This design was run with a modified .lib file in place of the original IHP SG13G2 PDK's. Gate delays, capacitances and power were changed (see the excerpt below), so these are not the results of the original IHP SG13G2. The PDK's .lef, .gds and wire RC files are unchanged.

<file path="src/rtl/sd_card_detect.sv">
// SD socket CD/WP conditioning: sync, polarity, CD debounce, insert/remove events.
// Define SDHCI_WP_DEBOUNCE_EN to also debounce WP on the shared prescaler tick.
module sd_card_detect #(
   parameter int unsigned PrescaleCycles = 1000,
   parameter int unsigned DebounceTicks  = 16,
   parameter bit          CdActiveLow    = 1'b1
) (
   input  logic clk_i,
   input  logic rst_ni,
   input  logic cd_pin_i,
   input  logic wp_pin_i,
   input  logic cd_test_sel_i,
   input  logic cd_test_level_i,
   output logic card_inserted_o,
   output logic card_state_stable_o,
   output logic card_detect_pin_level_o,
   output logic write_protect_pin_level_o,
   output logic card_insertion_o,
   output logic card_removal_o
);

   localparam int unsigned PW =
      (PrescaleCycles > 1) ? $clog2(PrescaleCycles) : 1;
   localparam logic [PW-1:0] PreMax = PW'(PrescaleCycles - 1);
   localparam logic [7:0]    DebMax = 8'(DebounceTicks);

   typedef enum logic [1:0] {
      ST_UNKNOWN,
      ST_ABSENT,
      ST_PRESENT
   } state_e;

   logic          cd_s1_q, cd_s2_q;
   logic          wp_s1_q, wp_s2_q;
   logic          cd_lvl, cd_lvl_q;
   logic [PW-1:0] pre_q, pre_d;
   logic          tick;
   logic [7:0]    deb_q, deb_d;
   logic          settled;
   state_e        state_q, state_d;
   logic          ins_d, rem_d;
   logic          inserted_q, stable_q;
   logic          ins_q, rem_q, wp_q;

   always_ff @(posedge clk_i or negedge rst_ni) begin
      if (!rst_ni) begin
         cd_s1_q <= 1'b0;
         cd_s2_q <= 1'b0;
         wp_s1_q <= 1'b0;
         wp_s2_q <= 1'b0;
      end else begin
         cd_s1_q <= cd_pin_i;
         cd_s2_q <= cd_s1_q;
         wp_s1_q <= wp_pin_i;
         wp_s2_q <= wp_s1_q;
      end
   end

   // Test level bypasses the synchroniser on purpose: it comes from a register.
   assign cd_lvl = cd_test_sel_i ? cd_test_level_i
                                 : (cd_s2_q ^ CdActiveLow);

   assign tick    = (pre_q == PreMax);
   assign pre_d   = tick ? '0 : pre_q + PW'(1);
   assign settled = (deb_q == DebMax);

   always_comb begin
      deb_d = deb_q;
      if (cd_lvl != cd_lvl_q) begin
         deb_d = '0;
      end else if (tick && !settled) begin
         deb_d = deb_q + 8'd1;
      end
   end

   // cd_lvl_q is the level the debounce counter has been timing.
   always_comb begin
      state_d = state_q;
      ins_d   = 1'b0;
      rem_d   = 1'b0;
      if (settled) begin
         unique case (state_q)
            ST_UNKNOWN: begin
               state_d = cd_lvl_q ? ST_PRESENT : ST_ABSENT;
               ins_d   = cd_lvl_q;
            end
            ST_ABSENT: begin
               if (cd_lvl_q) begin
                  state_d = ST_PRESENT;
                  ins_d   = 1'b1;
               end
            end
            ST_PRESENT: begin
               if (!cd_lvl_q) begin
                  state_d = ST_ABSENT;
                  rem_d   = 1'b1;
               end
            end
            default: state_d = ST_UNKNOWN;
         endcase
      end
   end

   always_ff @(posedge clk_i or negedge rst_ni) begin
      if (!rst_ni) begin
         cd_lvl_q   <= 1'b0;
         pre_q      <= '0;
         deb_q      <= '0;
         state_q    <= ST_UNKNOWN;
         inserted_q <= 1'b0;
         stable_q   <= 1'b0;
         ins_q      <= 1'b0;
         rem_q      <= 1'b0;
      end else begin
         cd_lvl_q   <= cd_lvl;
         pre_q      <= pre_d;
         deb_q      <= deb_d;
         state_q    <= state_d;
         inserted_q <= (state_d == ST_PRESENT);
         stable_q   <= settled && (state_d != ST_UNKNOWN);
         ins_q      <= ins_d;
         rem_q      <= rem_d;
      end
   end

`ifdef SDHCI_WP_DEBOUNCE_EN
   logic       wp_prev_q;
   logic [7:0] wp_cnt_q, wp_cnt_d;

   always_comb begin
      wp_cnt_d = wp_cnt_q;
      if (wp_s2_q != wp_prev_q) begin
         wp_cnt_d = '0;
      end else if (tick && (wp_cnt_q != DebMax)) begin
         wp_cnt_d = wp_cnt_q + 8'd1;
      end
   end

   always_ff @(posedge clk_i or negedge rst_ni) begin
      if (!rst_ni) begin
         wp_prev_q <= 1'b0;
         wp_cnt_q  <= '0;
         wp_q      <= 1'b1;
      end else begin
         wp_prev_q <= wp_s2_q;
         wp_cnt_q  <= wp_cnt_d;
         if (wp_cnt_q == DebMax) begin
            wp_q <= wp_prev_q;
         end
      end
   end
`else
   always_ff @(posedge clk_i or negedge rst_ni) begin
      if (!rst_ni) begin
         wp_q <= 1'b0;
      end else begin
         wp_q <= wp_s2_q;
      end
   end
`endif

   assign card_inserted_o           = inserted_q;
   assign card_state_stable_o       = stable_q;
   assign card_detect_pin_level_o   = cd_lvl_q;
   assign write_protect_pin_level_o = wp_q;
   assign card_insertion_o          = ins_q;
   assign card_removal_o            = rem_q;

endmodule

</file>
<file path="config.mk">
export PLATFORM = ihp-sg13g2
export DESIGN_NAME = sd_card_detect
export DESIGN_NICKNAME = d
export VERILOG_FILES = /design/src/rtl/sd_card_detect.sv
export SDC_FILE = /design/constraint.sdc
export NUM_CORES = 1
export LEC_CHECK = 0
export ABC_AREA = 1
export BUFFER_PORTS_ARGS = -buffer_cell sg13g2_buf_2
export CORE_UTILIZATION = 61
export DETAILED_ROUTE_END_ITERATION = 10
export HOLD_SLACK_MARGIN = 0.06
export LIB_FILES = /design/modified/sg13g2_stdcell_typ_1p20V_25C.lib
export PLACE_DENSITY = 0.91
export SLEW_MARGIN = 15
export SYNTH_ARGS = -nofsm -noshare
export SYNTH_HDL_FRONTEND = slang
export SYNTH_SLANG_ARGS = --single-unit
</file>
<file path="constraint.sdc">
create_clock -name clk_i -period 2.53 [get_ports clk_i]
set_clock_uncertainty 0.2 [all_clocks]
set_input_delay 0.506 -clock clk_i [delete_from_list [all_inputs] [get_ports clk_i]]
set_output_delay 0.506 -clock clk_i [all_outputs]
set_load 0.02 [all_outputs]
</file>
<file path="ihp-sg13g2_excerpts/config.mk">
# From ihp-sg13g2/config.mk (excerpt)
# A value set with ?= is a default, which the design's own settings replace.
export DONT_USE_CELLS += \
sg13g2_lgcp_1 \
sg13g2_sighold \
sg13g2_slgcp_1 \
sg13g2_dfrbp_2
export IO_PLACER_V ?= Metal2
export IO_PLACER_H ?= Metal3
export MIN_ROUTING_LAYER    ?= Metal2
export MAX_ROUTING_LAYER    ?= Metal5
</file>
<file path="ihp-sg13g2_excerpts/tech.lef">
# From ihp-sg13g2/lef/sg13g2_tech.lef (excerpt)
LAYER Metal1
  TYPE ROUTING ;
  DIRECTION HORIZONTAL ;
  PITCH 0.42 ;
  WIDTH 0.16 ;
END Metal1
LAYER Metal2
  TYPE ROUTING ;
  DIRECTION VERTICAL ;
  PITCH 0.48 ;
  WIDTH 0.20 ;
END Metal2
LAYER Metal3
  TYPE ROUTING ;
  DIRECTION HORIZONTAL ;
  PITCH 0.42 ;
  WIDTH 0.20 ;
END Metal3
LAYER Metal4
  TYPE ROUTING ;
  DIRECTION VERTICAL ;
  PITCH 0.48 ;
  WIDTH 0.20 ;
END Metal4
LAYER Metal5
  TYPE ROUTING ;
  DIRECTION HORIZONTAL ;
  PITCH 0.42 ;
  WIDTH 0.20 ;
END Metal5
# From ihp-sg13g2/lef/sg13g2_stdcell.lef (excerpt)
SITE CoreSite
  CLASS CORE ;
  SIZE 0.48 BY 3.78 ;
END CoreSite
</file>
<file path="ihp-sg13g2_excerpts/setRC.tcl">
# From ihp-sg13g2/setRC.tcl (excerpt)
# kohm/um and pF/um, for estimates until the routed wires are extracted.
set_layer_rc -layer Metal2 -resistance 2.53519E-03 -capacitance 1.69121E-04
set_layer_rc -layer Metal3 -resistance 1.54329E-03 -capacitance 1.82832E-04
set_layer_rc -layer Metal4 -resistance 6.31424E-04 -capacitance 1.66454E-04
set_layer_rc -layer Metal5 -resistance 6.84051E-04 -capacitance 8.57431E-05
set_wire_rc -signal -resistance 2.07259E-03 -capacitance 1.73072E-04
set_wire_rc -clock -resistance 2.48603E-03 -capacitance 1.44812E-04
</file>
<file path="ihp-sg13g2_excerpts/modified/cells.lib">
/* modified .lib: these are not the original PDK's values */
/* Excerpt of the modified library that the flow read. Cells: for some kinds of gate, the type with
   the most instances after synthesis (run 1). Some cells of the worst setup path after layout (run
   1) are included. Delay tables are given for some arcs of that path, cut to the rows and columns
   near its slews and loads. Further tables are examples, with their first few index points only.
   Everything else is left out. */
/* /design/modified/sg13g2_stdcell_typ_1p20V_25C.lib (modified) */
library (sg13g2_stdcell_typ_1p20V_25C) {
  delay_model : table_lookup;
  capacitive_load_unit (1,pf);
  leakage_power_unit : "1pW";
  time_unit : "1ns";
  voltage_unit : "1V";
  nom_voltage : 1.2;
  power_lut_template (POWER_7x7ds1) {
    variable_1 : input_transition_time;
    variable_2 : total_output_net_capacitance;
  }
  lu_table_template (TIMING_DELAY_7x7ds1) {
    variable_1 : input_net_transition;
    variable_2 : total_output_net_capacitance;
  }
  power_lut_template (passive_POWER_7x1ds1) {
    variable_1 : input_transition_time;
  }
  cell (sg13g2_a21oi_1) {
    area : 9.072;
    cell_leakage_power : 83.5682;
    pin (Y) {
      direction : "output";
      function : "!((A1*A2)+B1)";
      timing () {
        related_pin : "A1";
        timing_sense : negative_unate;
        timing_type : combinational;
        cell_rise (TIMING_DELAY_7x7ds1) {
          index_1 ("0.0966, 0.174");
          index_2 ("0.001, 0.0234, 0.039");
          values ( \
            "0.048674, 0.141479, 0.202085", \
            "0.0581135, 0.159763, 0.22114" \
          );
        }
      }
    }
    pin (A1) {
      direction : "input";
      capacitance : 0.00406879;
      rise_capacitance : 0.00403099;
      fall_capacitance : 0.00410659;
    }
    pin (A2) {
      direction : "input";
      capacitance : 0.00411681;
      rise_capacitance : 0.00417936;
      fall_capacitance : 0.00405427;
    }
    pin (B1) {
      direction : "input";
      capacitance : 0.00388569;
      rise_capacitance : 0.00398088;
      fall_capacitance : 0.00379052;
    }
  }
  cell (sg13g2_and2_1) {
    area : 9.072;
    cell_leakage_power : 103.208;
    pin (X) {
      direction : "output";
      function : "(A*B)";
      timing () {
        related_pin : "A";
        timing_sense : positive_unate;
        timing_type : combinational;
        cell_rise (TIMING_DELAY_7x7ds1) {
          index_1 ("0.0186, 0.0966");
          index_2 ("0.001, 0.0234, 0.039");
          values ( \
            "0.0404415, 0.0824, 0.109059", \
            "0.0600772, 0.102629, 0.129242" \
          );
        }
      }
    }
    pin (A) {
      direction : "input";
      capacitance : 0.00251713;
      rise_capacitance : 0.00251893;
      fall_capacitance : 0.00251533;
    }
    pin (B) {
      direction : "input";
      capacitance : 0.00251076;
      rise_capacitance : 0.0025636;
      fall_capacitance : 0.00245791;
    }
  }
  cell (sg13g2_dfrbpq_1) {
    area : 48.9888;
    cell_leakage_power : 433.939;
    pin (Q) {
      direction : "output";
      function : "IQ";
      timing () {
        related_pin : "CLK";
        timing_sense : non_unate;
        timing_type : rising_edge;
        cell_rise (TIMING_DELAY_7x7ds1) {
          index_1 ("0.0186, 0.0966, 0.174");
          index_2 ("0.001, 0.0234");
          values ( \
            "0.118797, 0.168383", \
            "0.147351, 0.197374", \
            "0.16686, 0.21679" \
          );
        }
      }
    }
    pin (CLK) {
      direction : "input";
      capacitance : 0.00276968;
      rise_capacitance : 0.00296935;
      fall_capacitance : 0.00253673;
      internal_power () {
        rise_power (passive_POWER_7x1ds1) {
          index_1 ("0.0186, 0.0966, 0.174");
          values ( \
            "0.00784323, 0.00756895, 0.0075877" \
          );
        }
      }
    }
    pin (D) {
      direction : "input";
      capacitance : 0.00141962;
      rise_capacitance : 0.00140953;
      fall_capacitance : 0.00142972;
    }
    pin (RESET_B) {
      direction : "input";
      capacitance : 0.00508666;
      rise_capacitance : 0.00509659;
      fall_capacitance : 0.00507838;
    }
    ff (IQ,IQN) {
      clear : "RESET_B'";
      clocked_on : "CLK";
      next_state : "D";
    }
  }
  cell (sg13g2_dlygate4sd3_1) {
    area : 16.3296;
    pin (X) {
      direction : "output";
      function : "A";
      timing () {
        related_pin : "A";
        timing_sense : positive_unate;
        timing_type : combinational;
        cell_rise (TIMING_DELAY_7x7ds1) {
          index_1 ("0.0186, 0.0966");
          index_2 ("0.001, 0.0234");
          values ( \
            "0.179427, 0.219937", \
            "0.200548, 0.241078" \
          );
        }
      }
    }
    pin (A) {
      direction : "input";
      capacitance : 0.00208743;
      rise_capacitance : 0.00206159;
      fall_capacitance : 0.00211329;
    }
  }
  cell (sg13g2_inv_1) {
    area : 5.4432;
    cell_leakage_power : 44.1022;
    pin (Y) {
      direction : "output";
      function : "!(A)";
      timing () {
        related_pin : "A";
        timing_sense : negative_unate;
        timing_type : combinational;
        cell_rise (TIMING_DELAY_7x7ds1) {
          index_1 ("0.0186, 0.0966");
          index_2 ("0.001, 0.0234");
          values ( \
            "0.0183026, 0.0755582", \
            "0.0354517, 0.113367" \
          );
        }
      }
      internal_power () {
        related_pin : "A";
        rise_power (POWER_7x7ds1) {
          index_1 ("0.0186, 0.0966, 0.174");
          index_2 ("0.001, 0.0234, 0.039");
          values ( \
            "0.00159429, 0.00205016, 0.00204389", \
            "0.00159382, 0.00179639, 0.00187689", \
            "0.00178647, 0.00173791, 0.00178653" \
          );
        }
      }
    }
    pin (A) {
      direction : "input";
      capacitance : 0.00367034;
      rise_capacitance : 0.00373658;
      fall_capacitance : 0.00360411;
    }
  }
  cell (sg13g2_nand2_1) {
    area : 7.2576;
    cell_leakage_power : 47.9349;
    pin (Y) {
      direction : "output";
      function : "!(A*B)";
      internal_power () {
        related_pin : "B";
        rise_power (POWER_7x7ds1) {
          index_1 ("0.0186, 0.0966");
          index_2 ("0.001, 0.0234, 0.039");
          values ( \
            "0.00149616, 0.00160932, 0.00159039", \
            "0.00137915, 0.00150491, 0.00150889" \
          );
        }
      }
    }
    pin (A) {
      direction : "input";
      capacitance : 0.00360741;
      rise_capacitance : 0.00365955;
      fall_capacitance : 0.00355528;
    }
    pin (B) {
      direction : "input";
      capacitance : 0.00372265;
      rise_capacitance : 0.00387004;
      fall_capacitance : 0.00357525;
    }
  }
  cell (sg13g2_nand4_1) {
    area : 10.8864;
    pin (Y) {
      direction : "output";
      function : "!(A*B*C*D)";
      timing () {
        related_pin : "C";
        timing_sense : negative_unate;
        timing_type : combinational;
        cell_fall (TIMING_DELAY_7x7ds1) {
          index_1 ("0.0186, 0.0966");
          index_2 ("0.001, 0.0234");
          values ( \
            "0.0483057, 0.15684", \
            "0.0639524, 0.175132" \
          );
        }
      }
    }
    pin (A) {
      direction : "input";
      capacitance : 0.00358879;
      rise_capacitance : 0.00362809;
      fall_capacitance : 0.00354947;
    }
    pin (B) {
      direction : "input";
      capacitance : 0.00376292;
      rise_capacitance : 0.00388373;
      fall_capacitance : 0.00364211;
    }
    pin (C) {
      direction : "input";
      capacitance : 0.00378634;
      rise_capacitance : 0.00392303;
      fall_capacitance : 0.00364965;
    }
    pin (D) {
      direction : "input";
      capacitance : 0.00374917;
      rise_capacitance : 0.00390159;
      fall_capacitance : 0.00359677;
    }
  }
  cell (sg13g2_nor2_1) {
    area : 7.2576;
    cell_leakage_power : 72.9727;
    pin (Y) {
      direction : "output";
      function : "!(A+B)";
    }
    pin (A) {
      direction : "input";
      capacitance : 0.00319271;
      rise_capacitance : 0.00316279;
      fall_capacitance : 0.00322264;
    }
    pin (B) {
      direction : "input";
      capacitance : 0.00306501;
      rise_capacitance : 0.00314241;
      fall_capacitance : 0.00298761;
    }
  }
  cell (sg13g2_nor3_2) {
    area : 16.3296;
    pin (Y) {
      direction : "output";
      function : "!(A+B+C)";
      timing () {
        related_pin : "C";
        timing_sense : negative_unate;
        timing_type : combinational;
        cell_rise (TIMING_DELAY_7x7ds1) {
          index_1 ("0.0966, 0.174");
          index_2 ("0.001, 0.0468, 0.078");
          values ( \
            "0.0653558, 0.265869, 0.395542", \
            "0.0787636, 0.294641, 0.424261" \
          );
        }
      }
    }
    pin (A) {
      direction : "input";
      capacitance : 0.00604767;
      rise_capacitance : 0.00597861;
      fall_capacitance : 0.00611674;
    }
    pin (B) {
      direction : "input";
      capacitance : 0.00603939;
      rise_capacitance : 0.00603766;
      fall_capacitance : 0.00604111;
    }
    pin (C) {
      direction : "input";
      capacitance : 0.00585044;
      rise_capacitance : 0.00603031;
      fall_capacitance : 0.00567057;
    }
  }
  cell (sg13g2_o21ai_1) {
    area : 9.072;
    cell_leakage_power : 88.648;
    pin (Y) {
      direction : "output";
      function : "!((A1+A2)*B1)";
      timing () {
        related_pin : "A1";
        timing_sense : negative_unate;
        timing_type : combinational;
        cell_rise (TIMING_DELAY_7x7ds1) {
          index_1 ("0.0186, 0.0966, 0.174");
          index_2 ("0.001, 0.0234, 0.039");
          values ( \
            "0.0601573, 0.201264, 0.297886", \
            "0.0858135, 0.230429, 0.327305", \
            "0.102496, 0.255389, 0.352619" \
          );
        }
      }
    }
    pin (A1) {
      direction : "input";
      capacitance : 0.00455159;
      rise_capacitance : 0.00467664;
      fall_capacitance : 0.00442654;
    }
    pin (A2) {
      direction : "input";
      capacitance : 0.00450981;
      rise_capacitance : 0.00476218;
      fall_capacitance : 0.00425744;
    }
    pin (B1) {
      direction : "input";
      capacitance : 0.004333;
      rise_capacitance : 0.00445449;
      fall_capacitance : 0.00421151;
    }
  }
  cell (sg13g2_or2_1) {
    area : 9.072;
    cell_leakage_power : 85.0223;
    pin (X) {
      direction : "output";
      function : "(A+B)";
      timing () {
        related_pin : "A";
        timing_sense : positive_unate;
        timing_type : combinational;
        cell_rise (TIMING_DELAY_7x7ds1) {
          index_1 ("0.0186, 0.0966");
          index_2 ("0.001, 0.0234, 0.039");
          values ( \
            "0.047348, 0.102766, 0.13925", \
            "0.0785655, 0.134424, 0.170952" \
          );
        }
      }
    }
    pin (A) {
      direction : "input";
      capacitance : 0.0029625;
      rise_capacitance : 0.00295116;
      fall_capacitance : 0.00297383;
    }
    pin (B) {
      direction : "input";
      capacitance : 0.00275654;
      rise_capacitance : 0.00281875;
      fall_capacitance : 0.00269432;
    }
  }
  cell (sg13g2_xnor2_1) {
    area : 14.5152;
    cell_leakage_power : 120.756;
    pin (Y) {
      direction : "output";
      function : "!(A^B)";
      timing () {
        related_pin : "A";
        timing_sense : non_unate;
        timing_type : combinational;
        cell_rise (TIMING_DELAY_7x7ds1) {
          index_1 ("0.0186, 0.0966");
          index_2 ("0.001, 0.0234, 0.039");
          values ( \
            "0.0299179, 0.102528, 0.151991", \
            "0.0450658, 0.120221, 0.169883" \
          );
        }
      }
    }
    pin (A) {
      direction : "input";
      capacitance : 0.00730833;
      rise_capacitance : 0.00735147;
      fall_capacitance : 0.00726518;
    }
    pin (B) {
      direction : "input";
      capacitance : 0.0066148;
      rise_capacitance : 0.00664249;
      fall_capacitance : 0.00658711;
    }
  }
}
</file>
The following results are with the modified .lib, not the original.
* Word-level counts from Yosys, hierarchy flattened
Index checks and enable logic that the tools add are counted.
** Word-level totals
- Input bits :: 6
- Logic and storage cells :: 43
- Output and inout port bits :: 6
- Register bits :: 30
** Cells by class
- Multiplexer cells :: 15
- Bitwise logic cells :: 1
- Reductions and logical operators :: 6
- Equality and inequality tests :: 6
- Add/sub/neg operators :: 2
** Operators by type and width (number)
- two-way mux 8 bit :: 2
- adder 10 x 1 -> 10 bit (second input constant) :: 1
- == test 10 bit (second input constant) :: 1
- two-way mux 10 bit :: 1
- adder 8 x 1 -> 8 bit (second input constant) :: 1
- == test 8 x 5 -> 1 bit (second input constant) :: 1
- two-way mux 2 bit :: 4
- two-way mux 1 bit :: 6
- case mux 2 bit (3 select lines) :: 1
- == test 2 bit (second input constant) :: 2
- nonzero test 2 bit :: 2
- == test 2 x 1 -> 1 bit (second input constant) :: 1
- logical AND 1 bit :: 2
- logical NOT 2 bit :: 1
- case mux 1 bit (2 select lines) :: 1
- logical NOT 1 bit :: 1
- != test 1 bit :: 1
- inverter 1 bit :: 1

* Logic depth before layout (Yosys ltp)
Gate-level depths: netlist (run 1).
- Depth after elaboration :: 5
- Gate-level depth with buffers :: 10
- Depth with buffers taken out :: 10

* Worst setup path after synthesis (run 1)
OpenSTA, ideal clock, no wires.
- Kind :: input -> register
- From :: input cd_test_sel_i
- To :: register deb_q[3]
- Slack :: 1.345 ns
- Buffers on the path :: 0
- Stages :: 7
- Required time :: 2.242 ns
- Setup time :: 0.088 ns
- Data arrival time :: 0.897 ns
- Path through :: o21ai_1 xnor2_1 inv_2 nand2_2 inv_4 nand2_1 nand2_1
** Between the ends
- Word-level cells in the longest chain between the ends :: 3
- Elaborated cells between the ends (all ways) :: 4
- Classes of those cells :: eq/ne (1); mux (2); reduce/logical (1)
** RTL lines
- start: declaration :: RTL line 12 : input logic cd_test_sel_i,
- two-way mux 1 bit * :: RTL line 60 : assign cd_lvl = cd_test_sel_i ? cd_test_level_i
- != test 1 bit * :: RTL line 69 : if (cd_lvl != cd_lvl_q) begin
- two-way mux 8 bit / nonzero test 2 bit (equally long branches)
- end signal: assignment :: RTL line 108 : deb_q <= '0;
- end signal: assignment :: RTL line 117 : deb_q <= deb_d;
- end: declaration :: RTL line 38 : logic [7:0] deb_q, deb_d;
Every way passes the cells marked *; elsewhere a longest branch is shown, timed or not.
A chain may end at the register's enable or synchronous reset.

* Final worst setup path (run 1)
- From :: register pre_q[2]
- To :: register pre_q[9]
** Between the ends
- Word-level cells in the longest chain between the ends :: 2
- Elaborated cells between the ends (all ways) :: 3
- Classes of those cells :: add/sub (1); eq/ne (1); mux (1)
** RTL lines
- start: declaration :: RTL line 36 : logic [PW-1:0] pre_q, pre_d;
- start signal: assignment :: RTL line 116 : pre_q <= pre_d;
- adder 10 x 1 -> 10 bit / == test 10 bit (equally long branches) :: RTL line 64, 63
- two-way mux 10 bit * :: RTL line 64 : assign pre_d = tick ? '0 : pre_q + PW'(1);
- via pre_d[9] :: RTL line 36
Mark *: on every way through the listed nets, which the timed path passes. The rest lies on a longest branch.

* The excerpt's cells in the synthesized netlist (run 1)
** Instances and area
- dfrbpq_1 :: number 30, area 1469.7 um^2
- nand2_1 :: number 30, area 217.7 um^2
- inv_1 :: number 14, area 76.2 um^2
- nand4_1 :: number 11, area 119.8 um^2
- nor2_1 :: number 10, area 72.6 um^2
- a21oi_1 :: number 7, area 63.5 um^2
- and2_1 :: number 4, area 36.3 um^2
- xnor2_1 :: number 2, area 29.0 um^2
- nor3_2 :: number 1, area 16.3 um^2
- o21ai_1 :: number 1, area 9.1 um^2
- or2_1 :: number 1, area 9.1 um^2
- types not in the excerpt (10) :: number 29, area 279.4 um^2
- total :: number 140, area 2398.6 um^2

* Cell delays on the worst setup path of the routed design (run 1)
Loads are pin plus wire capacitance. Wire resistance can move a delay away from a plain table lookup.
** Start of the path
- Kind :: register -> register
- Launch clock arrival :: 0.1171 ns
** Arc by arc
- dfrbpq_1 :: arc CLK to Q, transitions rise to rise, wire delay to the input 0.0000 ns, input transition 0.0249 ns, fanout 3, output load 0.0117 pF, arc delay 0.1448 ns
- dlygate4sd3_1 :: arc A to X, transitions rise to rise, wire delay to the input 0.0000 ns, input transition 0.0430 ns, fanout 1, output load 0.0055 pF, arc delay 0.1942 ns
- nand4_1 :: arc C to Y, transitions rise to fall, wire delay to the input 0.0001 ns, input transition 0.0225 ns, fanout 3, output load 0.0196 pF, arc delay 0.1394 ns
- nor3_2 :: arc C to Y, transitions fall to rise, wire delay to the input 0.0002 ns, input transition 0.1483 ns, fanout 5, output load 0.0258 pF, arc delay 0.1882 ns
- nand4_1 :: arc A to Y, transitions rise to fall, wire delay to the input 0.0002 ns, input transition 0.1888 ns, fanout 1, output load 0.0133 pF, arc delay 0.1318 ns
- a21oi_1 :: arc A1 to Y, transitions fall to rise, wire delay to the input 0.0002 ns, input transition 0.1175 ns, fanout 1, output load 0.0034 pF, arc delay 0.0616 ns
- dlygate4sd3_1 :: arc A to X, transitions rise to rise, wire delay to the input 0.0000 ns, input transition 0.0412 ns, fanout 1, output load 0.0030 pF, arc delay 0.1892 ns
** End of the path
- Data arrival time :: 1.1669 ns
- Required time :: 2.3654 ns
- Slack :: 1.1985 ns

The following results are with the modified .lib, not the original.
==> impl_metrics.env, run 1 <==
export IMPL_status="completed"
export IMPL_rrSetupSlack_ns=1.20
export IMPL_ys_ff_latch=30
export IMPL_ys_types=21
export IMPL_std_cell_rows=16
export IMPL_hp_start="state_q[1]"
export IMPL_hold_ws_ns=0.0692
export IMPL_synthCells=140
export IMPL_dieArea_um2=9550
export IMPL_cap_violations=0
export IMPL_dieHeight_um=97.7
export IMPL_slew_viol_final=0
export IMPL_power_density_nw_per_um2=220
export IMPL_grt_max_degree=9
export IMPL_first_pass_iters=6
export IMPL_finalCritPeriodShare_pct=52.6
export IMPL_max_slew_margin_pct=92.5
export IMPL_drc=0
export IMPL_cts_buffer_depth=2
export IMPL_dp_final_hpwl_um=2780
export IMPL_dpl_worst_slack_ns=1.20
export IMPL_whs_endpoint="card_insertion_o"
export IMPL_grt_use_total_pct=7.60
export IMPL_grt_overflow_total=0
export IMPL_grt_pass1_wl_um=7550
export IMPL_worst_pin_slew_ns=0.189
export IMPL_place_congestion=0.457
export IMPL_grt_pass1_vias=1170
export IMPL_worst_setup_path_end_kind="flop"
export IMPL_tap_cell_count=0
export IMPL_worst_ep_arrival_time_ns=1.17
export IMPL_wl_per_cell_um=23.9
export IMPL_cts_max_level=3
export IMPL_syn_to_final_growth_pct=26.4
export IMPL_layout_min_cycle_time_ns=1.33
export IMPL_fin_tns_setup_ns=0
export IMPL_yosysWarnings=1
export IMPL_p_leak_uw=0.0496
export IMPL_cp_data_required_time_ns=2.37
export IMPL_synth_nets=146
export IMPL_ctsResizeCount=0
export IMPL_wl_um=4560
export IMPL_finalSetupViolations=0
export IMPL_hp_class="flop to flop"
export IMPL_detail_route_iter0_violations=160
export IMPL_synth_area_um2=2400
export IMPL_ir_worst_vdd_uv=2270
export IMPL_r2r_start="pre_q[2]"
export IMPL_finalNonFillerCells=191
export IMPL_cts_tree="done"
export IMPL_grt_setup_unrepaired="false"
export IMPL_r2r_end="pre_q[9]"
export IMPL_io_buffers=11
export IMPL_synth_seq_area_share_pct=61.3
export IMPL_worstSetupPathType="flop to flop"
export IMPL_vias_per_cell=6.01
export IMPL_hold_buffers=25
export IMPL_start_kind="flop"
export IMPL_numPlacedInstances=155
export IMPL_cts_reportedPaths_clkPinSlew_ns=0.03
export IMPL_fmax_mhz=751
export IMPL_clock_latency_ns=0.12
export IMPL_finalHoldViolCount=0
export IMPL_initial_core_util_pct=63.6
export IMPL_postLayoutCellArea_um2=3030
export IMPL_placedInstanceArea_um2=2530
export IMPL_core_area_um2=3770
export IMPL_antenna_cells=0
export IMPL_avgSynthCellArea_um2=17.1
export IMPL_critPathMaxFanout=5
export IMPL_antenna_found_initial=0
export IMPL_cts_setup_buffers=0
export IMPL_root_buffer="buf_2"
export IMPL_whs_path_depth=3
export IMPL_die_x_um=97.7
export IMPL_drv_fanout=0
export IMPL_num_io_pins=12
export IMPL_layout_drive_gt1_share_pct=17.3
export IMPL_ant_nets=0
export IMPL_rr_worst_depth=6
export IMPL_numClockSinks=30
export IMPL_timing_final_ws_setup_ns=1.20
export IMPL_cts_buffers=9
export IMPL_layout_nets=197
export IMPL_nFillCells=128
export IMPL_num_vias=1148
state kept, by name, indices dropped and copies added, names as in the netlist:
name,cells
state_q,2
card_insertion_o,1
card_state_stable_o,1
card_removal_o,1
wp_s1_q,1
write_protect_pin_level_o,1
card_detect_pin_level_o,1
cd_s2_q,1
cd_s1_q,1
card_inserted_o,1
deb_q,8
pre_q,10
wp_s2_q,1
worst max-delay path by stage:
| stage | to | start | slack (ns) | cells after the start |
|---|---|---|---|---|
| after floorplan | deb_q[3] | cd_test_sel_i | 1.35 | 7 |
| after global placement | deb_q[7] | cd_test_sel_i | 1.27 | 8 |
| after detailed placement | deb_q[7] | cd_test_sel_i | 1.20 | 8 |
| after CTS | pre_q[9] | pre_q[2] | 1.26 | 6 |
| after global routing | pre_q[9] | pre_q[2] | 1.11 | 6 |
| final | pre_q[9] | pre_q[2] | 1.20 | 6 |
synthesized netlist by cell type:
master	count	area, um2
nor4_1	1	10.9
a21oi_1	7	63.5
xnor2_1	2	29.0
o21ai_1	1	9.07
nor3_2	1	16.3
nor2_1	10	72.6
nand3_1	8	72.6
inv_4	1	10.9
xor2_1	2	29.0
inv_1	14	76.2
or2_1	1	9.07
nand2_1	30	218
dfrbpq_1	30	1470
inv_2	5	36.3
nand2b_1	1	9.07
nor2b_1	3	27.2
nor2_2	3	32.7
nand2_2	3	32.7
and2_1	4	36.3
nor3_1	2	18.1
nand4_1	11	120
layer usage:
metal | wire length (um) | part of all wire, % | vias to the layer above | GRT usage (%)
Metal3 | 1590 | 35 | 53 | 8.94
Metal2 | 2620 | 57 | 517 | 22.9
Metal5 | 0 | 0 | - | 0
Metal1 | - | - | 578 | -
Metal4 | 345 | 7.6 | 0 | 0.576
per-stage QoR:
step	util, %	total power, uW
global route	80.3	694
global placement	67.0	483
finish	80.3	668
floorplan	-	472
detailed placement	67.0	485
CTS	80.3	666
layout by cell type (no fill, tap or decap), types with 4 or more instances in the layout:
cell and n:
buf_1 6, dfrbpq_1 30, nand3_1 8, a21oi_1 7, buf_2 20, nor2_1 10
nand4_1 11, and2_1 4, inv_1 14, nand2_1 30, inv_2 5, dlygate4sd3_1 25
worst max-delay path, cell delays in order (launching register included):
cell and delay, ns:
dfrbpq_1 0.14, dlygate4sd3_1 0.19, nand4_1 0.14, nor3_2 0.19, nand4_1 0.13, a21oi_1 0.06
dlygate4sd3_1 0.19
final cells by class:
type | count | area, um2 | area share (%)
clock buffer | 11 | 96.2 | 3.17
inverter | 20 | 123 | 4.07
multi-input combinational | 90 | 806 | 26.6
sequential | 30 | 1470 | 48.5
timing repair buffer | 40 | 537 | 17.7
where the power goes:
part	switching, uW	internal (uW)
Sequential	1.77	453
Combinational	21.9	10.4
Clock	111	69.1
logic make-up after synthesis:
group	Yosys count	synth area share [%]
AOI/OAI and AO/OA	8	3.03
and+or+nand+nor	78	28.1
buffers and inverters	20	5.14
DFF	30	61.3
xor gates and xnor gates	4	2.42
Note: power is estimated with default switching activity, not from simulation.
==> inputs of run 2 (changes only) <==
--- a/config.mk
+++ b/config.mk
@@ -7,11 +7,11 @@
 export LEC_CHECK = 0
 export ABC_AREA = 1
 export BUFFER_PORTS_ARGS = -buffer_cell sg13g2_buf_2
-export CORE_UTILIZATION = 61
+export CORE_UTILIZATION = 57
 export DETAILED_ROUTE_END_ITERATION = 10
 export HOLD_SLACK_MARGIN = 0.06
 export LIB_FILES = /design/modified/sg13g2_stdcell_typ_1p20V_25C.lib
-export PLACE_DENSITY = 0.91
+export PLACE_DENSITY = 0.86
 export SLEW_MARGIN = 15
 export SYNTH_ARGS = -nofsm -noshare
 export SYNTH_HDL_FRONTEND = slang
==> constraint.sdc (replaced) <==
create_clock -name clk_i -period 1.3 [get_ports clk_i]
set_clock_uncertainty 0.2 [all_clocks]
set_input_delay 0.26 -clock clk_i [delete_from_list [all_inputs] [get_ports clk_i]]
set_output_delay 0.26 -clock clk_i [all_outputs]
set_load 0.02 [all_outputs]
The following results are with the modified .lib, not the original.
==> impl_metrics.env, run 2 (synthesis gave the netlist of run 1 again) <==
export IMPL_drv_fanout=0
export IMPL_numPlacedInstances=156
export IMPL_clock_latency_ns=0.12
export IMPL_hp_class="flop to flop"
export IMPL_worst_setup_path_end_kind="flop"
export IMPL_rrSetupSlack_ns=0.03
export IMPL_reg_top3="pre_q: 10 flops, deb_q: 8 flops, state_q: 2 flops"
export IMPL_vias_per_cell=6.29
export IMPL_start_kind="flop"
export IMPL_cp_data_required_time_ns=1.13
export IMPL_root_buffer="buf_2"
export IMPL_dp_final_hpwl_um=2740
export IMPL_cts_reportedPaths_clkPinSlew_ns=0.03
export IMPL_worst_ep_arrival_time_ns=1.10
export IMPL_wl_um=4810
export IMPL_worstSetupPathType="flop to flop"
export IMPL_core_area_um2=3890
export IMPL_ant_nets=0
export IMPL_antenna_cells=0
export IMPL_io_buffers=11
export IMPL_std_cell_rows=16
export IMPL_worst_pin_slew_ns=0.167
export IMPL_syn_to_final_growth_pct=29.4
export IMPL_layout_min_cycle_time_ns=1.27
export IMPL_startpoint="pre_q[2]"
export IMPL_critPathMaxFanout=3
export IMPL_ir_worst_vdd_uv=3940
export IMPL_grt_pass1_wl_um=7900
export IMPL_first_pass_iters=4
export IMPL_num_vias=1239
export IMPL_grt_overflow_total=0
export IMPL_power_density_nw_per_um2=425
export IMPL_finalSetupViolations=0
export IMPL_finalCritPeriodShare_pct=97.4
export IMPL_grt_max_degree=9
export IMPL_wl_per_cell_um=24.4
export IMPL_cts_buffers=9
export IMPL_place_congestion=0.489
export IMPL_nFillCells=143
export IMPL_largest_reg_flops=10
export IMPL_wl_metal2_um=2380
export IMPL_endpoint="pre_q[9]"
export IMPL_initial_core_util_pct=61.7
export IMPL_numClockSinks=30
export IMPL_cts_tree="done"
export IMPL_dieArea_um2=9970
export IMPL_grt_use_total_pct=7.67
export IMPL_rr_worst_depth=7
export IMPL_fmax_mhz=790
export IMPL_p_leak_uw=0.0514
export IMPL_die_x_um=99.9
export IMPL_detail_route_iter0_violations=163
export IMPL_num_io_pins=12
export IMPL_cts_max_level=3
export IMPL_layout_nets=203
export IMPL_dieHeight_um=99.9
export IMPL_finalHoldViolCount=0
export IMPL_drc=0
export IMPL_finalNonFillerCells=197
export IMPL_slew_viol_final=0
export IMPL_grt_pass1_vias=1219
export IMPL_tap_cell_count=0
export IMPL_status="completed"
export IMPL_cts_buffer_depth=2
export IMPL_most_common_layout_cells="30 x nand2_1, 30 x dfrbpq_1, 28 x dlygate4sd3_1"
export IMPL_max_slew_margin_pct=93.3
export IMPL_ctsResizeCount=0
export IMPL_antenna_found_initial=0
export IMPL_r2r_end="pre_q[9]"
export IMPL_top_register="pre_q"
export IMPL_hp_start="pre_q[6]"
export IMPL_r2r_start="pre_q[2]"
export IMPL_cap_violations=0
export IMPL_wl_metal3_um=1840
export IMPL_layout_drive_gt1_share_pct=17.3
export IMPL_fin_tns_setup_ns=0
export IMPL_route_metal4_wl_um=585
==> run 2: cell types whose count changed in the layout (fill, tap and decap cells not counted), sizes merged <==
| cell | previous run | this run |
|---|---|---|
| buf | 26 | 29 |
| dlygate4sd3 | 25 | 28 |
==> run 2: power by group <==
part           total [uW]  switching [uW]  internal, uW
registers             885            3.14           882
logic                69.2            44.4          24.8
clock network         366             231           135
total                1320             279          1040
==> run 2: worst max-delay path: stages, from the launching register on <==
cell and delay [ns]:
dfrbpq_1 0.15, dlygate4sd3_1 0.20, nand4_1 0.15, nor2_1 0.12, nand4_1 0.10, nand2_1 0.04, a21oi_1 0.04, dlygate4sd3_1 0.19
==> run 2: worst min path at each step <==
stage,end,slack (ns),depth (start not counted)
2_1_floorplan,cd_s2_q,-0.06,0
3_3_place_gp,write_protect_pin_level_o,-0.06,0
3_5_place_dp,cd_s2_q,-0.06,0
4_1_cts,pre_q[3],0.06,2
5_1_grt,pre_q[6],0.07,2
6_report,pre_q[6],0.06,2
==> run 2: area by class of cell <==
type	instances	area (um2)	share of cell area [%]
clock buffers	11	96.2	3.10
inverters	20	123	3.97
multi-input cells	90	806	25.9
flip-flops and latches	30	1470	47.3
repair buffers	46	610	19.6
==> run 2: metal layers <==
| layer | track usage, % | part of all wire, % |
|---|---|---|
| Metal4 | 1.00 | 12 |
| Metal3 | 9.88 | 38 |
| Metal2 | 21.4 | 50 |
| Metal5 | 0 | 0.021 |
==> run 2: timing repair <==
action	in CTS	in global routing
endpoints found under the setup margin	0	1
setup buffers	0	2
endpoints found under the hold margin	22	3
hold buffers	27	1
==> run 2: metrics by stage <==
| step | cell area [um2] | power, uW | hold WS (ns) | worst slack (ns) | util, % |
|---|---|---|---|---|---|
| 2_1_floorplan | 2400 | 918 | -0.0614 | 0.361 | - |
| 3_3_place_gp | 2530 | 942 | -0.0600 | 0.285 | 65.2 |
| 3_5_place_dp | 2530 | 944 | -0.0601 | 0.259 | 65.2 |
| 4_1_cts | 3070 | 1310 | 0.0644 | 0.0470 | 79.0 |
| 5_1_grt | 3100 | 1370 | 0.0733 | -0.0119 | 79.8 |
| 6_report | 3100 | 1320 | 0.0621 | 0.0336 | 79.8 |
==> inputs of run 3 (changes only) <==
--- a/config.mk
+++ b/config.mk
@@ -7,11 +7,13 @@
 export LEC_CHECK = 0
 export ABC_AREA = 1
 export BUFFER_PORTS_ARGS = -buffer_cell sg13g2_buf_2
-export CORE_UTILIZATION = 57
+export CELL_PAD_IN_SITES_DETAIL_PLACEMENT = 1
+export CELL_PAD_IN_SITES_GLOBAL_PLACEMENT = 1
+export CORE_UTILIZATION = 46
 export DETAILED_ROUTE_END_ITERATION = 10
 export HOLD_SLACK_MARGIN = 0.06
 export LIB_FILES = /design/modified/sg13g2_stdcell_typ_1p20V_25C.lib
-export PLACE_DENSITY = 0.86
+export PLACE_DENSITY = 0.85
 export SLEW_MARGIN = 15
 export SYNTH_ARGS = -nofsm -noshare
 export SYNTH_HDL_FRONTEND = slang
The following results are with the modified .lib, not the original.
==> impl_metrics.env, run 3 (synthesis gave the netlist of run 1 again) <==
export IMPL_status="completed"
export IMPL_grt_setup_unrepaired="false"
export IMPL_worst_setup_path_end_kind="flop"
export IMPL_nFillCells=314
export IMPL_drc=0
export IMPL_reg_top3="pre_q: 10 flops, deb_q: 8 flops, state_q: 2 flops"
export IMPL_finalSetupViolations=0
export IMPL_cts_reportedPaths_clkPinSlew_ns=0.02
export IMPL_wl_metal2_um=2780
export IMPL_worst_ep_arrival_time_ns=0.97
export IMPL_initial_core_util_pct=49.3
export IMPL_numClockSinks=30
export IMPL_fmax_mhz=874
export IMPL_power_density_nw_per_um2=466
export IMPL_path_delay_family="simple AND/OR/NAND/NOR gates"
export IMPL_antenna_cells=0
export IMPL_start_kind="flop"
export IMPL_wl_um=4580
export IMPL_place_congestion=0.469
export IMPL_core_area_um2=4870
export IMPL_grt_pass1_vias=1232
export IMPL_num_vias=1110
export IMPL_cp_data_required_time_ns=1.12
export IMPL_root_buffer="buf_4"
export IMPL_antenna_found_initial=0
export IMPL_vias_per_cell=5.84
export IMPL_grt_use_total_pct=6.52
export IMPL_grt_max_degree=9
export IMPL_cts_tree="done"
export IMPL_hold_ws_ns=0.0581
export IMPL_fin_tns_setup_ns=0
export IMPL_crit_buf_inv=1
export IMPL_dieArea_um2=11500
export IMPL_layout_nets=196
export IMPL_worstSetupPathType="flop to flop"
export IMPL_most_common_layout_cells="30 x nand2_1, 30 x dfrbpq_1, 24 x dlygate4sd3_1"
export IMPL_layout_drive_gt1_share_pct=17.4
export IMPL_io_buffers=11
export IMPL_syn_to_final_growth_pct=27.8
export IMPL_critPathMaxFanout=5
export IMPL_largest_reg_flops=10
export IMPL_hp_class="flop to flop"
export IMPL_layout_min_cycle_time_ns=1.14
export IMPL_worst_pin_slew_ns=0.188
export IMPL_std_cell_rows=18
export IMPL_postLayoutCoreUtil_pct=63.0
export IMPL_wl_metal3_um=1650
export IMPL_grt_pass1_wl_um=7830
export IMPL_slowest_delay_ns=0.19
export IMPL_worstPathCellList="nand4_1 > nor3_2 > nand4_1 > a21oi_1 > dlygate4sd3_1"
export IMPL_numPlacedInstances=155
export IMPL_slew_viol_final=0
export IMPL_p_leak_uw=0.0735
export IMPL_detail_route_iter0_violations=72
export IMPL_grt_overflow_total=0
export IMPL_num_io_pins=12
export IMPL_top_register="pre_q"
export IMPL_first_pass_iters=4
export IMPL_finalNonFillerCells=190
export IMPL_top_layer="Metal4"
export IMPL_timing_final_ws_setup_ns=0.156
export IMPL_cts_buffer_depth=2
export IMPL_cts_max_level=3
export IMPL_dp_final_hpwl_um=3060
export IMPL_wl_per_cell_um=24.1
export IMPL_cts_buffers=9
export IMPL_finalHoldViolCount=0
export IMPL_cap_violations=0
export IMPL_drv_fanout=0
export IMPL_ctsResizeCount=0
export IMPL_cpMostUsedCell="nand4_1"
export IMPL_dieHeight_um=107
export IMPL_route_metal4_wl_um=147
export IMPL_die_x_um=107
export IMPL_ant_nets=0
export IMPL_dpl_worst_slack_ns=0.226
export IMPL_ir_worst_vdd_uv=3410
export IMPL_clock_latency_ns=0.11
export IMPL_max_slew_margin_pct=92.5
export IMPL_tap_cell_count=0
export IMPL_crit_slowest_cell="nor3_2"
export IMPL_finalCritPeriodShare_pct=88.0
run 3: worst paths after layout:
kind                            slack, ns        to  startpoint  cells past startpoint
worst min register to register       0.06  pre_q[7]    pre_q[7]                      2
max in group asynchronous            0.58  pre_q[6]      rst_ni                      3
worst max register to register       0.16  pre_q[9]    pre_q[0]                      5
worst min-delay path                 0.06  pre_q[7]    pre_q[7]                      2
worst max-delay path                 0.16  pre_q[9]    pre_q[0]                      5
min in group asynchronous            0.08   wp_s1_q      rst_ni                      1
run 3: layer usage:
layer	up-vias	track usage, %
Metal5	-	0
Metal4	0	0.341
Metal3	20	8.79
Metal2	515	18.1
Metal1	575	-
run 3: worst register-to-register path, stage by stage (launching register included):
cell and delay (ns):
dfrbpq_1 0.18, nand4_1 0.15, nor3_2 0.19, nand4_1 0.09, a21oi_1 0.06, dlygate4sd3_1 0.19
run 3: what timing repair did:
action	4_1_cts	5_1_grt
hold endpoints to repair	21	0
setup buffers	0	0
hold buffers	24	0
run 3: layout make-up:
cell class | count | area [um2] | share of cell area, %
flip-flops and latches | 30 | 1470 | 48.0
multi-input cells | 90 | 806 | 26.3
repair buffers | 39 | 521 | 17.0
clock buffers | 11 | 145 | 4.74
inverters | 20 | 123 | 4.03
run 3: power by group:
part,switching [uW],internal [uW]
registers,2.53,884
clock network,236,236
logic,44.5,25.1
total,283,1150
run 3: through the flow:
step / power (uW) / area (um2)
after detailed placement: 946 / 2530
final: 1430 / 3060
after global placement: 944 / 2530
after CTS: 1440 / 3060
after global routing: 1490 / 3060
after floorplan: 918 / 2400
